==> src/rtl/gpu_isa_pkg.sv <==
// gpu_isa_pkg -- shared definitions for the GPU load/store path.
//
// Contents:
//   lsu_state_t : sequencer FSM state (IDLE, REQ, RESP, DONE)
//   LSU_DEF_*   : default lane count and address/data width
//   idx_width() : bit width needed to index n lanes (at least 1)
package gpu_isa_pkg;

  typedef enum logic [1:0] {
    ST_IDLE = 2'd0,
    ST_REQ  = 2'd1,
    ST_RESP = 2'd2,
    ST_DONE = 2'd3
  } lsu_state_t;

  localparam int LSU_DEF_THREADS = 4;
  localparam int LSU_DEF_WIDTH   = 16;

  function automatic int idx_width(input int n);
    return (n > 1) ? $clog2(n) : 1;
  endfunction

endpackage

==> src/rtl/lsu_mem_sequencer_if.sv <==
// lsu_mem_sequencer_if -- bundle of the core-side warp request port and the
// single memory port of the load/store sequencer.
//
// Handshakes:
//   Core side : a request transfers on a rising edge where req_valid and
//               req_ready are both 1; req_ready is 1 only while idle and a
//               request seen while busy is dropped, not queued.
//   Mem side  : a beat transfers on a rising edge where mem_valid and
//               mem_ready are both 1; mem_addr/mem_wdata/mem_we are held
//               stable from mem_valid rising until that edge. A load beat is
//               answered later by one cycle of mem_rvalid with mem_rdata.
//
// Modports: slave  = the sequencer
//           master = the core/memory environment driving it
// dbg_state exposes the sequencer FSM state.
import gpu_isa_pkg::*;

interface lsu_mem_sequencer_if #(
  parameter int NUM_THREADS = LSU_DEF_THREADS,
  parameter int DATA_WIDTH  = LSU_DEF_WIDTH
);
  logic                                  req_valid;
  logic                                  req_we;
  logic [NUM_THREADS-1:0]                req_mask;
  logic [NUM_THREADS-1:0][DATA_WIDTH-1:0] lane_addr;
  logic [NUM_THREADS-1:0][DATA_WIDTH-1:0] lane_wdata;
  logic                                  req_ready;
  logic                                  stall;
  logic                                  done;
  logic [NUM_THREADS-1:0][DATA_WIDTH-1:0] lane_rdata;

  logic                                  mem_valid;
  logic                                  mem_ready;
  logic [DATA_WIDTH-1:0]                 mem_addr;
  logic [DATA_WIDTH-1:0]                 mem_wdata;
  logic                                  mem_we;
  logic                                  mem_rvalid;
  logic [DATA_WIDTH-1:0]                 mem_rdata;

  lsu_state_t                            dbg_state;

  modport slave (
    input  req_valid, req_we, req_mask, lane_addr, lane_wdata,
    input  mem_ready, mem_rvalid, mem_rdata,
    output req_ready, stall, done, lane_rdata,
    output mem_valid, mem_addr, mem_wdata, mem_we,
    output dbg_state
  );

  modport master (
    output req_valid, req_we, req_mask, lane_addr, lane_wdata,
    output mem_ready, mem_rvalid, mem_rdata,
    input  req_ready, stall, done, lane_rdata,
    input  mem_valid, mem_addr, mem_wdata, mem_we,
    input  dbg_state
  );
endinterface

==> src/rtl/lsu_mem_sequencer_lane_pick.sv <==
// lane_pick -- lowest-set-bit selector over a pending-lane mask.
//
// Ports:
//   i_mask : pending lanes, bit t = lane t still needs service
//   o_idx  : index of the lowest set bit (0 when the mask is empty)
//   o_any  : 1 when any bit of i_mask is set
module lane_pick
  import gpu_isa_pkg::*;
#(
  parameter  int N  = 4,
  localparam int IW = idx_width(N)
) (
  input  logic [N-1:0]  i_mask,
  output logic [IW-1:0] o_idx,
  output logic          o_any
);

  always_comb begin
    o_idx = '0;
    o_any = |i_mask;
    // Scan downward so the lowest set bit is the last one written.
    for (int t = N - 1; t >= 0; t--) begin
      if (i_mask[t]) o_idx = IW'(t);
    end
  end

endmodule

==> src/rtl/lsu_mem_sequencer.sv <==
// lsu_mem_sequencer -- serialises a SIMT warp LDR/STR into single-lane
// accesses on one memory port, lowest active lane first.
//
// Ports:
//   clk, rst_n : clock and asynchronous active-low reset
//   bus        : lsu_mem_sequencer_if.slave (core request, memory port,
//                FSM debug state)
//
// Optional feature: define LSU_COALESCE_EN to let one load response fill
// every pending lane that latched the same address as the served lane.
module lsu_mem_sequencer
  import gpu_isa_pkg::*;
#(
  parameter int NUM_THREADS = LSU_DEF_THREADS,
  parameter int DATA_WIDTH  = LSU_DEF_WIDTH
) (
  input  logic                 clk,
  input  logic                 rst_n,
  lsu_mem_sequencer_if.slave   bus
);

  localparam int IW = idx_width(NUM_THREADS);
  typedef logic [NUM_THREADS-1:0][DATA_WIDTH-1:0] lane_vec_t;

  lsu_state_t             r_state;
  logic                   r_we;
  logic [NUM_THREADS-1:0] r_pending;
  lane_vec_t              r_addr;
  lane_vec_t              r_wdata;
  lane_vec_t              r_rdata;
  logic [IW-1:0]          r_lane;
  logic                   r_req_ready;
  logic                   r_stall;
  logic                   r_done;
  logic                   r_mem_valid;
  logic                   r_mem_we;
  logic [DATA_WIDTH-1:0]  r_mem_addr;
  logic [DATA_WIDTH-1:0]  r_mem_wdata;

  logic [NUM_THREADS-1:0] w_lane_oh;
  logic [NUM_THREADS-1:0] w_clr_mask;
  logic [NUM_THREADS-1:0] w_pend_nxt;
  lane_vec_t              w_addr_src;
  lane_vec_t              w_wdata_src;
  logic                   w_advance;
  logic [IW-1:0]          w_pick_idx;
  logic                   w_pick_any;

  // Lanes retired by the current load response.
  always_comb begin
    w_lane_oh  = '0;
    w_clr_mask = '0;
    for (int t = 0; t < NUM_THREADS; t++) begin
      w_lane_oh[t] = (IW'(t) == r_lane);
`ifdef LSU_COALESCE_EN
      w_clr_mask[t] = r_pending[t] && (r_addr[t] == r_addr[r_lane]);
`else
      w_clr_mask[t] = (IW'(t) == r_lane);
`endif
    end
  end

  // w_advance marks the cycles where the pending mask changes and the next
  // lane (or DONE) must be chosen. On acceptance the lane data is taken
  // straight from the request since it is not latched yet.
  always_comb begin
    w_advance   = 1'b0;
    w_pend_nxt  = r_pending;
    w_addr_src  = r_addr;
    w_wdata_src = r_wdata;
    case (r_state)
      ST_IDLE: begin
        w_addr_src  = bus.lane_addr;
        w_wdata_src = bus.lane_wdata;
        if (bus.req_valid) begin
          w_advance  = 1'b1;
          w_pend_nxt = bus.req_mask;
        end
      end
      ST_REQ: begin
        if (bus.mem_ready && r_we) begin
          w_advance  = 1'b1;
          w_pend_nxt = r_pending & ~w_lane_oh;
        end
      end
      ST_RESP: begin
        if (bus.mem_rvalid) begin
          w_advance  = 1'b1;
          w_pend_nxt = r_pending & ~w_clr_mask;
        end
      end
      default: ;
    endcase
  end

  lane_pick #(.N(NUM_THREADS)) u_lane_pick (
    .i_mask (w_pend_nxt),
    .o_idx  (w_pick_idx),
    .o_any  (w_pick_any)
  );

  always_ff @(posedge clk or negedge rst_n) begin
    if (!rst_n) begin
      r_state     <= ST_IDLE;
      r_we        <= 1'b0;
      r_pending   <= '0;
      r_addr      <= '0;
      r_wdata     <= '0;
      r_rdata     <= '0;
      r_lane      <= '0;
      r_req_ready <= 1'b1;
      r_stall     <= 1'b0;
      r_done      <= 1'b0;
      r_mem_valid <= 1'b0;
      r_mem_we    <= 1'b0;
      r_mem_addr  <= '0;
      r_mem_wdata <= '0;
    end else begin
      r_done <= 1'b0;
      case (r_state)
        ST_IDLE: begin
          if (bus.req_valid) begin
            r_we        <= bus.req_we;
            r_mem_we    <= bus.req_we;
            r_addr      <= bus.lane_addr;
            r_wdata     <= bus.lane_wdata;
            r_req_ready <= 1'b0;
            r_stall     <= 1'b1;
          end
        end
        ST_REQ: begin
          if (bus.mem_ready) begin
            r_mem_valid <= 1'b0;
            if (!r_we) r_state <= ST_RESP;
          end
        end
        ST_RESP: begin
          if (bus.mem_rvalid) begin
            for (int t = 0; t < NUM_THREADS; t++) begin
              if (w_clr_mask[t]) r_rdata[t] <= bus.mem_rdata;
            end
          end
        end
        ST_DONE: begin
          r_state     <= ST_IDLE;
          r_stall     <= 1'b0;
          r_req_ready <= 1'b1;
        end
        default: r_state <= ST_IDLE;
      endcase

      // Issue the next beat with registered address/data, or finish.
      if (w_advance) begin
        r_pending <= w_pend_nxt;
        if (w_pick_any) begin
          r_state     <= ST_REQ;
          r_mem_valid <= 1'b1;
          r_lane      <= w_pick_idx;
          r_mem_addr  <= w_addr_src[w_pick_idx];
          r_mem_wdata <= w_wdata_src[w_pick_idx];
        end else begin
          r_state <= ST_DONE;
          r_done  <= 1'b1;
        end
      end
    end
  end

  assign bus.req_ready  = r_req_ready;
  assign bus.stall      = r_stall;
  assign bus.done       = r_done;
  assign bus.lane_rdata = r_rdata;
  assign bus.mem_valid  = r_mem_valid;
  assign bus.mem_we     = r_mem_we;
  assign bus.mem_addr   = r_mem_addr;
  assign bus.mem_wdata  = r_mem_wdata;
  assign bus.dbg_state  = r_state;

endmodule

==> src/flat_wrapper.sv <==
// flat-port wrapper written by rule: the top's interface ports become plain ports
module lsu_mem_sequencer_flat import gpu_isa_pkg::*;
#(
  parameter int NUM_THREADS = LSU_DEF_THREADS,
  parameter int DATA_WIDTH  = LSU_DEF_WIDTH
)
  (clk, rst_n, bus_req_valid, bus_req_we, bus_req_mask, bus_lane_addr, bus_lane_wdata, bus_mem_ready, bus_mem_rvalid, bus_mem_rdata, bus_req_ready, bus_stall, bus_done, bus_lane_rdata, bus_mem_valid, bus_mem_addr, bus_mem_wdata, bus_mem_we, bus_dbg_state);
  lsu_mem_sequencer_if #(.NUM_THREADS(NUM_THREADS), .DATA_WIDTH(DATA_WIDTH)) bus_i ();
  input  logic clk;
  input  logic rst_n;
  input wire logic [$bits(bus_i.req_valid)-1:0] bus_req_valid;
  input wire logic [$bits(bus_i.req_we)-1:0] bus_req_we;
  input wire logic [$bits(bus_i.req_mask)-1:0] bus_req_mask;
  input wire logic [$bits(bus_i.lane_addr)-1:0] bus_lane_addr;
  input wire logic [$bits(bus_i.lane_wdata)-1:0] bus_lane_wdata;
  input wire logic [$bits(bus_i.mem_ready)-1:0] bus_mem_ready;
  input wire logic [$bits(bus_i.mem_rvalid)-1:0] bus_mem_rvalid;
  input wire logic [$bits(bus_i.mem_rdata)-1:0] bus_mem_rdata;
  output wire logic [$bits(bus_i.req_ready)-1:0] bus_req_ready;
  output wire logic [$bits(bus_i.stall)-1:0] bus_stall;
  output wire logic [$bits(bus_i.done)-1:0] bus_done;
  output wire logic [$bits(bus_i.lane_rdata)-1:0] bus_lane_rdata;
  output wire logic [$bits(bus_i.mem_valid)-1:0] bus_mem_valid;
  output wire logic [$bits(bus_i.mem_addr)-1:0] bus_mem_addr;
  output wire logic [$bits(bus_i.mem_wdata)-1:0] bus_mem_wdata;
  output wire logic [$bits(bus_i.mem_we)-1:0] bus_mem_we;
  output wire logic [$bits(bus_i.dbg_state)-1:0] bus_dbg_state;
  assign bus_i.req_valid = bus_req_valid;
  assign bus_i.req_we = bus_req_we;
  assign bus_i.req_mask = bus_req_mask;
  assign bus_i.lane_addr = bus_lane_addr;
  assign bus_i.lane_wdata = bus_lane_wdata;
  assign bus_i.mem_ready = bus_mem_ready;
  assign bus_i.mem_rvalid = bus_mem_rvalid;
  assign bus_i.mem_rdata = bus_mem_rdata;
  assign bus_req_ready = bus_i.req_ready;
  assign bus_stall = bus_i.stall;
  assign bus_done = bus_i.done;
  assign bus_lane_rdata = bus_i.lane_rdata;
  assign bus_mem_valid = bus_i.mem_valid;
  assign bus_mem_addr = bus_i.mem_addr;
  assign bus_mem_wdata = bus_i.mem_wdata;
  assign bus_mem_we = bus_i.mem_we;
  assign bus_dbg_state = bus_i.dbg_state;
  lsu_mem_sequencer #(.NUM_THREADS(NUM_THREADS), .DATA_WIDTH(DATA_WIDTH)) u_core (.clk(clk), .rst_n(rst_n), .bus(bus_i));
endmodule
==> config.mk <==
export PLATFORM = asap7
export DESIGN_NAME = lsu_mem_sequencer_flat
export DESIGN_NICKNAME = d
export VERILOG_FILES = /design/src/rtl/gpu_isa_pkg.sv /design/src/rtl/lsu_mem_sequencer_if.sv /design/src/rtl/lsu_mem_sequencer_lane_pick.sv /design/src/rtl/lsu_mem_sequencer.sv /design/src/flat_wrapper.sv
export SDC_FILE = /design/constraint.sdc
export NUM_CORES = 1
export LEC_CHECK = 0
export BUFFER_PORTS_ARGS = -buffer_cell BUFx4_ASAP7_75t_R
export CAP_MARGIN = 20
export CORE_UTILIZATION = 57
export CORNER = BC
export CTS_CLUSTER_SIZE = 28
export DETAILED_ROUTE_END_ITERATION = 16
export PLACE_DENSITY_LB_ADDON = 0.2
export SYNTH_ARGS = -nofsm -noshare
export SYNTH_HDL_FRONTEND = slang
export SYNTH_SLANG_ARGS = --single-unit
==> constraint.sdc <==
# times in ps, capacitances in fF
create_clock -name clk -period 355 [get_ports clk]
set_clock_uncertainty 10 [all_clocks]
set_input_delay 53.25 -clock clk [delete_from_list [all_inputs] [get_ports clk]]
set_output_delay 53.25 -clock clk [all_outputs]
set_load 5 [all_outputs]
* Word level (Yosys, flattened, before mapping) *
Index checks and enable logic that the tools add are counted.

word-level totals
  logic and storage cells = 81
  output and inout bits = 103
  register bits = 237
  input bits = 154

cells by class
  eq/ne operators = 9
  multiplexer cells = 33
  bitwise operators = 2
  reduce and logical (&&, ||, !) cells = 14
  order comparisons = 1

operators by type and width
  kind                count
  $mux 64             2
  $bmux 16 s2         2
  $mux 16             2
  $mux 2              8
  $reduce_and 3->1    5
  $mux 4              3
  $pmux 4 s3          1
  $mux 1              11
  $reduce_and 2->1    3
  $and 4x4->4         1
  $eq 2x2->1 const A  2
  $eq 2x2->1 const B  2
  $logic_not 2->1     2
  $not 4->4           1
  $pmux 1 s2          2
  $pmux 2 s2          1
  $reduce_or 4->1     1
  $lt 2x3->1 const B  1
  $ne 3x2->1 const B  1
  $ne 3x3->1 const B  1
  $pmux 1 s3          1
  $reduce_bool 3->1   1
  $eq 1x2->1 const A  1
  $eq 2x1->1 const B  1
  3 further kinds     3

* Longest topological paths before layout *
Gate-level depths: netlist of the first run.

  depth in word-level cells = 11
  gate-level depth with buffers = 11
  mapped depth without buffers = 8

* By module *
A second synthesis of the first run with hierarchy kept.

unflattened totals
  cell total of the unflattened synthesis = 1208
  area, all modules = 176.651 um^2

modules (own cells, without submodules)
  module             cells an instance  times used  seq. area each (um^2)  area each (um^2)
  lsu_mem_sequencer  1202               1           89.842                 176.097
  lane_pick          6                  1           0.000                  0.554

* Worst setup path before layout of the first run *
No wires, ideal clock.

  path kind = register to register
  from = reg u_core.r_state[0] (netlist: u_core.bus.dbg_state[0])
  to = reg u_core.r_mem_addr[10] (netlist: u_core.bus.mem_addr[10])
  path slack = 87.1 ps
  clock period less this slack = 267.9 ps
  cell stages (with the launch flop) = 11
  setup time = 14.6 ps
  path buffers = 3
  arrival = 243.3 ps
  required time = 330.4 ps
  path through = DFFASRHQNx1 > INVx2 > AND3x1 > AO221x1 > AOI21x1 > BUFx3 > AO32x1 > BUFx6f > BUFx3 > NAND2x1 > OA21x2

between the ends
  longest elaborated chain between the ends = 8

RTL lines
  item                                RTL line                           source
  start, declared                     lsu_mem_sequencer.sv:25            lsu_state_t r_state;
  start signal, assigned              lsu_mem_sequencer.sv:104           r_state <= ST_IDLE;
  start signal, assigned              lsu_mem_sequencer.sv:134           if (!r_we) r_state <= ST_RESP;
  start signal, assigned              lsu_mem_sequencer.sv:145           r_state <= ST_IDLE;
  $eq 2x2->1 (tied with other cells)  lsu_mem_sequencer.sv:71            case (r_state)
  $pmux 4 s3                          lsu_mem_sequencer.sv:71
  $mux 2 (4 in series)                lsu_mem_sequencer_lane_pick.sv:23  if (i_mask[t]) o_idx = IW'(t);
  $bmux 16 s2                         lsu_mem_sequencer.sv:159           r_mem_addr <= w_addr_src[w_pick_idx];
  $mux 16 (not written as such)       lsu_mem_sequencer.sv:159
  end signal, assigned                lsu_mem_sequencer.sv:159
  end, declared                       lsu_mem_sequencer.sv:37            logic [DATA_WIDTH-1:0] r_mem_addr;

Several ways; a longest one is shown, not always the timed one. The select of a mux whose other input is x is not followed.
A chain may end at the register's enable or synchronous reset.

* Worst setup path after layout of the first run *
  from = reg u_core.r_state[0] (netlist: u_core.bus.dbg_state[0])
  to = reg u_core.r_addr[31] (netlist bit)

between the ends
  longest elaborated chain between the ends = 2

RTL lines
  item                        RTL line                  source
  $logic_not 2->1             lsu_mem_sequencer.sv:120  case (r_state)
  $reduce_and 2->1 (no line)  -
  end signal, assigned        lsu_mem_sequencer.sv:125  r_addr <= bus.lane_addr;
  end, declared               lsu_mem_sequencer.sv:28   lane_vec_t r_addr;

No other way between the ends.

==> results_dict.tcl, run 1 <==
set metrics [dict create \
    power_frac_seq_pct 31.1 \
    fmax_ghz 2.857 \
    crit_arrival_ps 397 \
    drc 0 \
    yosysUniqueCellTypes 34 \
    cp_max_fo 105 \
    p_clk_share_pct 12.6 \
    synth_most_common_cell "AO21x1" \
    setup_viol 0 \
    power_density_mw_per_mm2 28510 \
    holdWs_ps 3.154 \
    yosys_most_used_dff "DFFASRHQNx1" \
    combPwrFrac_pct 56.3 \
    rsz0062_at_grt "false" \
    tightestPinTransition_ps 403.9 \
    fp.coreArea_um2 319.5 \
    fin_crit_ps 350.1 \
    gp_congestion 0.5775 \
    synthCells 1325 \
    antenna-diode-count 0 \
    n_fill_cell 1444 \
    yosysTopAreaCell "DFFASRHQNx1" \
    fp.dieW_um 19.98 \
    rows 66 \
    finalNetCount 2231 \
    cts_buffers 28 \
    cts_setup_buffers 0 \
    end_kind "flop" \
    numPortBuffers 256 \
    yosys_warnings 1 \
    clk_pin_slew_worst_paths_ps 12 \
    drtAntennaViolNets 0 \
    chipHeight_um 19.98 \
    finalHoldViolations 0 \
    violations "slew limit" \
    drive_above_1_share_pct 35.03 \
    critical_path_class "reg -> reg" \
    ctsHtreeMaxLevel 1 \
    cts_tree "built" \
    vias 15286 \
    yosys.area.top_type_share_pct 48.76 \
    power.switching_mw 2.857 \
    clk_latency_ps 75 \
    leakagePower_nw 123.9 \
    num_io_pins 257 \
    avgSynthCellArea_um2 0.1391 \
    area.growth.synth_to_final_pct 35.61 \
    clock_path_buffers 3 \
    ys_seq_elements 237 \
    cts_hold_buf 289 \
    maxCapViolations 0 \
    grt_pass1_wl_mm 7.283 \
    drt_first_pass_iters 4 \
    intPower_mw 4.266 \
    yosysSeqAreaShare_pct 48.76 \
    yosys-top-cells-area "DFFASRHQNx1, AO21x1, NOR2x1, OA21x2, NAND2x1" \
    grt-ovfl-total 0 \
    netSwitchingFraction_pct 40.11 \
    cts_resized 0 \
    dp_hpwl_mm 2.972 \
    synth_area_um2 184.3 \
    via_per_inst 6.855 \
    post-route-period-util_pct 98.61 \
    slew_headroom_pct -26.21 \
    grt_pass1_vias 14430 \
    slew_violations 67 \
    run_status "complete, but fails checks" \
    cts_root_buf "BUFx4" \
    min_path_type "in -> reg" \
    synth_common_cells "AO21x1, NOR2x1, DFFASRHQNx1" \
    cts.sinks 237 \
    first_iter_violations 549 \
    critPathLaunchType "flop" \
    wl_per_cell_um 2.109 \
    fin_util_pct 78.21 \
    dieArea_um2 399.2 \
    track_usage_pct 13.74 \
    synthArstFlopShare_pct 100.0 \
    tns_ps 0 \
    start_util_pct 57.68 \
    vdd_drop_max_mv 9.823 \
    required_ps 402 \
    grt_max_degree 106 \
    drt-total-wl_mm 4.702 \
]
final timing paths:
check | start | endpoint | slack, ps | depth (start not counted)
hold reg to reg | u_core.bus.mem_valid | u_core.bus.mem_valid | 30 | 1
min in group asynchronous | rst_n | u_core.r_wdata[13] | 12 | 4
hold / removal | bus_lane_wdata[31] | u_core.r_wdata[31] | 3 | 3
setup reg to reg | u_core.bus.dbg_state[0] | u_core.r_addr[31] | 5 | 5
setup / recovery | u_core.bus.dbg_state[0] | u_core.r_addr[31] | 5 | 5
max in group asynchronous | rst_n | u_core.bus.mem_wdata[15] | 245 | 5
kinds of logic after synthesis:
group	after synthesis	synth area share [%]
other cells	1	0.02374
buf+inv	214	7.161
simple gates	433	21.01
flops	237	48.76
compound gates	440	23.05
layout make-up:
type / count / area, µm² / area share, %
well taps: 132 / 3.849 / 1.540
tie cells: 237 / 10.37 / 4.149
flip-flops and latches: 237 / 89.84 / 35.96
clock inverters: 1 / 0.08748 / 0.03501
clock buffers: 50 / 7.567 / 3.028
repair buffers: 587 / 51.69 / 20.69
inverters: 113 / 5.074 / 2.031
multi-input cells: 873 / 81.40 / 32.58
layout by cell type (no fill, tap or decap), types with 2 or more instances in the layout:
master       instances
AND2x2               7
OR3x1               11
OA21x2              66
DFFASRHQNx1        237
TIEHIx1            237
OA222x2              2
AO221x1             35
AND4x1              37
NAND2x1             70
BUFx3               12
NOR2x1             290
INVx1              106
BUFx4              258
AND3x1               9
OR2x2                2
AOI21x1              3
OA211x2              4
BUFx2              312
BUFx6f              17
BUFx8               36
INVx2                5
OAI21x1              2
AO21x1             322
INVx3                2
flip-flops by register name (all words and copies together), names as in the netlist:
register,count
u_core.bus.lane_rdata,64
u_core.r_addr,64
u_core.r_wdata,64
u_core.bus.mem_addr,16
u_core.bus.mem_wdata,16
u_core.r_pending,4
u_core.bus.dbg_state,2
u_core.r_lane,2
u_core.bus.done,1
u_core.bus.mem_valid,1
u_core.bus.req_ready,1
u_core.bus.stall,1
u_core.r_we,1
routing by layer:
metal | track usage, % | routed length, µm | vias up
M6 | 0 | 0 | 0
M2 | 30.92 | 1504 | 8182
M4 | 2.895 | 586 | 213
M5 | 4.631 | 242 | 0
M3 | 28.77 | 2369 | 1218
M7 | 0 | 0 | -
M1 | - | - | 5673
worst max-delay path, cell delays in order (launching register included):
cell and delay [ps]:
DFFASRHQNx1 68, AND3x4 42, BUFx6f 24, BUFx3 70, NOR2x1 17, AO21x1 14
power by group through the flow:
stage	clock network [mW]	registers [mW]	logic, mW
floorplan	0	2.17	3.22
global placement	0	2.22	3.83
detailed placement	0	2.23	3.87
CTS	0.898	2.21	3.95
global route	0.929	2.24	4.14
finish	0.896	2.22	4.01
stage by stage:
stage          instances  area (µm²)  setup slack [ps]  power, mW
2_1_floorplan       1561       194.6             87.08      5.382
3_3_place_gp        1877       220.2             49.76      6.046
3_5_place_dp        1877       220.2             47.22      6.093
4_1_cts             2217       248.9             46.15      7.058
5_1_grt             2230       249.9             7.614      7.310
6_report            2230       249.9             4.929      7.124
Note: power is estimated with default switching activity, not from simulation.
==> run 2, diff against run 1 <==
- ABC_AREA: not set -> 1
==> results_dict.tcl, run 2 <==
set metrics [dict create \
    slew_violations 0 \
    antenna-diode-count 0 \
    start_util_pct 57.82 \
    grt_max_degree 101 \
    dp_hpwl_mm 3.085 \
    slew_headroom_pct 13.60 \
    ys_seq_elements 237 \
    yosys_most_used_dff "DFFASRHQNx1" \
    run_status "finished, final reports clean" \
    reg2reg_slack_ps 10 \
    synth_common_cells "DFFASRHQNx1, NOR2x1, AO21x1" \
    critical_path_class "reg -> reg" \
    holdWs_ps 3.191 \
    via_per_inst 6.716 \
    post-route-period-util_pct 97.08 \
    leakagePower_nw 128.6 \
    crit_arrival_ps 392 \
    rows 68 \
    wl_per_cell_um 2.012 \
    power_density_mw_per_mm2 29060 \
    yosys_warnings 1 \
    tns_ps 0 \
    clk_pin_slew_worst_paths_ps 12 \
    final_common_cell "BUFx4" \
    combPwrFrac_pct 60.9 \
    min_path_type "in -> reg" \
    n_fill_cell 1656 \
    synth_compound_area_share_pct 24.41 \
    crit_top_cell "AOI21x1" \
    cts_root_buf "BUFx4" \
    fp.dieW_um 20.55 \
    yosys-top-cells-area "DFFASRHQNx1, NOR2x1, AO21x1, NAND2x1, AOI21x1" \
    power.switching_mw 3.245 \
    yosysTopAreaCell "DFFASRHQNx1" \
    layout_common_cells "BUFx4, BUFx2, DFFASRHQNx1, TIEHIx1, NOR2x1" \
    drtAntennaViolNets 0 \
    vdd_drop_max_mv 9.943 \
    area.growth.synth_to_final_pct 31.49 \
    fin_util_pct 76.03 \
    clock_path_buffers 3 \
    synth_most_common_cell "DFFASRHQNx1" \
    maxCapViolations 0 \
    grt-ovfl-total 0 \
    cts_buffers 28 \
    fin_crit_ps 344.6 \
    timing.rr.start "u_core.bus.dbg_state[1]" \
    tightestPinTransition_ps 276.5 \
    numPortBuffers 256 \
    crit_slowest_cell "DFFASRHQNx1" \
    track_usage_pct 13.26 \
    r2r-end "u_core.bus.mem_wdata[12]" \
    synth_comb_area_leader "compound AO/OA/AOI/OAI gates" \
    finalHoldViolations 0 \
    worstPathCellList "AND2x6 -> AOI21x1 -> NAND2x1 -> OAI21x1 -> NAND2x2 -> NAND2x1 -> AOI21x1 -> BUFx24 -> AOI21x1 -> OAI21x1 -> AOI21x1" \
    synthArstFlopShare_pct 100.0 \
    num_io_pins 257 \
    drt-total-wl_mm 4.689 \
    netSwitchingFraction_pct 43.32 \
    synth_xor_area_share_pct 0 \
    cp.buffers_inverters 1 \
    rsz0062_at_grt "false" \
    drive_above_1_share_pct 32.82 \
    grt_pass1_vias 14607 \
    synth-simple-area-share_pct 21.44 \
    drc 0 \
    min_path_cells 4 \
    yosysUniqueCellTypes 21 \
    ff2ff_path_depth 11 \
    gp_congestion 0.5824 \
    fmax_ghz 2.902 \
    avgSynthCellArea_um2 0.1318 \
    yosysSeqAreaShare_pct 45.82 \
    p_clk_share_pct 12.3 \
    grt_pass1_wl_mm 7.412 \
    dieArea_um2 422.1 \
    clk_latency_ps 75 \
    cp_max_fo 69 \
    worstHoldEndpoint "u_core.r_wdata[16]" \
    drt_first_pass_iters 4 \
    fp.coreArea_um2 339.1 \
    synth_fa_ha_area_share_pct 0 \
    finalNetCount 2327 \
    cts_tree "built" \
    required_ps 403 \
    vias 15648 \
    ctsHtreeMaxLevel 1 \
    hold_start "bus_lane_wdata[16]" \
    chipHeight_um 20.55 \
    cts_resized 0 \
    yosys.area.top_type_share_pct 45.82 \
    intPower_mw 4.247 \
    setup_viol 0 \
    end_kind "flop" \
    max_stage_delay_ps 59 \
    first_iter_violations 362 \
    synth_area_um2 196.1 \
    cts.sinks 237 \
    synthCells 1488 \
    critPathLaunchType "flop" \
    critical_path.top_delay_family "compound AO/OA/AOI/OAI gates" \
    power_frac_seq_pct 26.8 \
]
run 2: cell types whose count changed after synthesis, moves of 13 or more:
cell     previous run  this run
AND2x2              8        33
AND4x1             37         0
AO21x1            322       220
AO221x1            35         0
AOI21x1             3       134
INVx1             106       193
NAND2x1            70       207
NOR2x1            290       221
OA21x2             66       109
OAI21x1             2        15
run 2: worst max path at each step:
stage,from,endpoint,depth (start not counted)
2_1_floorplan,u_core.bus.dbg_state[0],u_core.bus.mem_wdata[11],12
3_3_place_gp,u_core.bus.dbg_state[0],u_core.bus.mem_addr[15],12
3_5_place_dp,u_core.bus.dbg_state[0],u_core.bus.mem_wdata[1],12
4_1_cts,u_core.bus.dbg_state[0],u_core.bus.mem_wdata[1],12
5_1_grt,u_core.bus.dbg_state[1],u_core.bus.mem_wdata[12],11
6_report,u_core.bus.dbg_state[1],u_core.bus.mem_wdata[12],11
run 2: tightest hold or removal path, cell delays in order:
cell and delay (ps):
BUFx4 16, INVx1 8, NOR2x1 8, AO21x1 13
run 2: kinds of logic (layout without fill, tap and decap cells):
family,count (synthesis),after routing
other,1,237
buffers and inverters,295,765
DFF,237,237
AOI/OAI and AO/OA,479,479
and+or+nand+nor,476,476
run 2: repair_timing:
| action | CTS | global route |
|---|---|---|
| setup buffers | 0 | 2 |
| endpoints found under the setup margin | 0 | 1 |
| hold buffers | 215 | 17 |
| endpoints found under the hold margin | 200 | 28 |
run 2: through the flow:
step	cells	power, mW	worst slack, ps	instance area (µm²)
5_1_grt	2330	7.721	3.112	257.8
4_1_cts	2311	7.412	31.26	256.3
6_report	2330	7.492	10.35	257.8
3_5_place_dp	2045	6.434	34.42	232.8
2_1_floorplan	1724	5.626	77.04	206.4
3_3_place_gp	2045	6.394	37.37	232.8
run 2: power groups by stage:
| stage | clock [mW] | sequential (mW) | combinational [mW] |
|---|---|---|---|
| 2_1_floorplan | 0 | 1.98 | 3.64 |
| 3_3_place_gp | 0 | 2.02 | 4.37 |
| 3_5_place_dp | 0 | 2.03 | 4.41 |
| 4_1_cts | 0.926 | 2.01 | 4.48 |
| 5_1_grt | 0.959 | 2.03 | 4.73 |
| 6_report | 0.922 | 2.01 | 4.56 |
run 2: final cells by class:
| class | instances | area (µm²) | share of cell area [%] |
|---|---|---|---|
| inverters | 197 | 8.704 | 3.376 |
| repair buffers | 517 | 46.99 | 18.23 |
| clock buffers | 51 | 7.873 | 3.054 |
| multi-input cells | 955 | 90.06 | 34.93 |
| flip-flops and latches | 237 | 89.84 | 34.85 |
| tie cells | 237 | 10.37 | 4.021 |
| well taps | 136 | 3.966 | 1.538 |
run 2: layer usage:
layer	routed length (µm)	GRT usage, %
M2	1633	33.31
M3	2250	25.92
M4	637	2.887
M5	162	3.188
M6	0	0
M7	5	0
==> run 3, diff against run 2 <==
- CORE_MARGIN: not set -> 0.75
==> results_dict.tcl, run 3 (synthesis gave the netlist of run 2 again) <==
set metrics [dict create \
    min_path_type "in -> async" \
    ff2ff_path_depth 11 \
    post-route-period-util_pct 104.8 \
    clock_path_buffers 3 \
    dp_hpwl_mm 3.014 \
    fmax_ghz 2.688 \
    chipHeight_um 20.05 \
    tns_ps -187.0 \
    n_fill_cell 1649 \
    rows 68 \
    track_usage_pct 13.61 \
    finalNetCount 2317 \
    cts_hold_buf 204 \
    power_density_mw_per_mm2 29050 \
    violations "setup timing" \
    vdd_drop_max_mv 12.49 \
    cts_buffers 28 \
    power.switching_mw 3.235 \
    drt-total-wl_mm 4.552 \
    ctsHtreeMaxLevel 1 \
    leakagePower_nw 128.0 \
    drive_above_1_share_pct 32.45 \
    cts_tree "built" \
    crit_arrival_ps 419 \
    grt_max_degree 127 \
    layout_setup_ws_ps -17.02 \
    drt_first_pass_iters 4 \
    area.growth.synth_to_final_pct 30.91 \
    dp_cells 2047 \
    first_iter_violations 366 \
    cts_resized 0 \
    numPortBuffers 256 \
    power_frac_seq_pct 27.0 \
    fp.coreArea_um2 340.1 \
    antenna-diode-count 0 \
    gp_congestion 0.5668 \
    cts_root_buf "BUFx4" \
    maxCapViolations 0 \
    via_per_inst 6.651 \
    critPathLaunchType "flop" \
    final_common_cell "BUFx4" \
    design_area_um2 256.7 \
    combPwrFrac_pct 60.5 \
    layout_common_cells "BUFx4, DFFASRHQNx1, TIEHIx1" \
    dieArea_um2 401.8 \
    clk_latency_ps 73 \
    place_area_um2 232.6 \
    clk_pin_slew_worst_paths_ps 12 \
    netSwitchingFraction_pct 43.38 \
    rsz0062_at_grt "false" \
    p_clk_share_pct 12.5 \
    grt_pass1_vias 14566 \
    drtAntennaViolNets 0 \
    drc 0 \
    fin_cells 2318 \
    setup_viol 23 \
    intPower_mw 4.222 \
    num_io_pins 257 \
    power.total_mw 7.457 \
    slew_headroom_pct 17.48 \
    run_status "complete, but fails checks" \
    fp.dieW_um 20.05 \
    tightestPinTransition_ps 264.1 \
    start_util_pct 57.65 \
    fin_util_pct 75.48 \
    cts_setup_buffers 0 \
    pre_cts_ws_ps 44.10 \
    grt-ovfl-total 0 \
    timing.rr.start "u_core.bus.dbg_state[0]" \
    end_kind "flop" \
    slew_violations 0 \
    cts.sinks 237 \
    wl_per_cell_um 1.964 \
    finalHoldViolations 0 \
    critical_path_class "reg -> reg" \
    cp_max_fo 69 \
    required_ps 402 \
    startpoint "u_core.bus.dbg_state[0]" \
    grt_pass1_wl_mm 7.278 \
    holdWs_ps 2.856 \
    fin_crit_ps 372.0 \
    vias 15416 \
]
run 3: cell types whose count changed in the layout (fill, tap and decap cells not counted):
cell,delta
BUFx2,-14
BUFx24,-1
BUFx8,+2
BUFx3,+3
BUFx6f,-2
run 3: worst paths after layout:
path / end / slack [ps]
setup / recovery: u_core.bus.mem_wdata[14] / -17
setup reg to reg: u_core.bus.mem_wdata[14] / -17
min in group clk: u_core.r_addr[20] / 3
hold reg to reg: u_core.bus.lane_rdata[39] / 38
hold / removal: u_core.bus.mem_addr[1] / 3
max in group asynchronous: u_core.r_wdata[19] / 271
run 3: critical path: stages (launching register included):
cell and delay (ps):
DFFASRHQNx1 63, NOR2x1 27, AOI21x1 34, NAND2x1 11, OAI21x1 14, NAND2x2 10, NAND2x1 10, AOI21x1 12
BUFx6f 27, AOI21x1 33, OAI21x1 14, AOI21x1 11
run 3: power by group through the flow:
stage                     logic [mW]  clock network (mW)  registers [mW]
final                           4.51               0.929            2.01
after global placement          4.34                   0            2.02
after CTS                       4.45               0.935            2.01
after global routing            4.67               0.967            2.04
after detailed placement        4.38                   0            2.03
after floorplan                 3.64                   0            1.98
run 3: routing by layer:
| layer | global-route usage (%) | wire (µm) | share of wire, % | vias up |
|---|---|---|---|---|
| M6 | 0 | 0 | 0 | 0 |
| M2 | 33.98 | 1596 | 35 | 8245 |
| M4 | 3.539 | 605 | 13 | 181 |
| M1 | - | - | - | 5794 |
| M5 | 2.775 | 155 | 3.4 | 0 |
| M3 | 26.77 | 2194 | 48 | 1196 |
| M7 | 0 | 0 | 0 | - |
run 3: cell type report:
class	instances	area, µm²	area share [%]
Clock buffer	49	7.932	3.090
Inverter	197	8.704	3.391
Tie cell	237	10.37	4.039
Tap cell	136	3.966	1.545
Multi-Input combinational cell	955	90.06	35.09
Sequential cell	237	89.84	35.00
Timing Repair Buffer	507	45.80	17.84
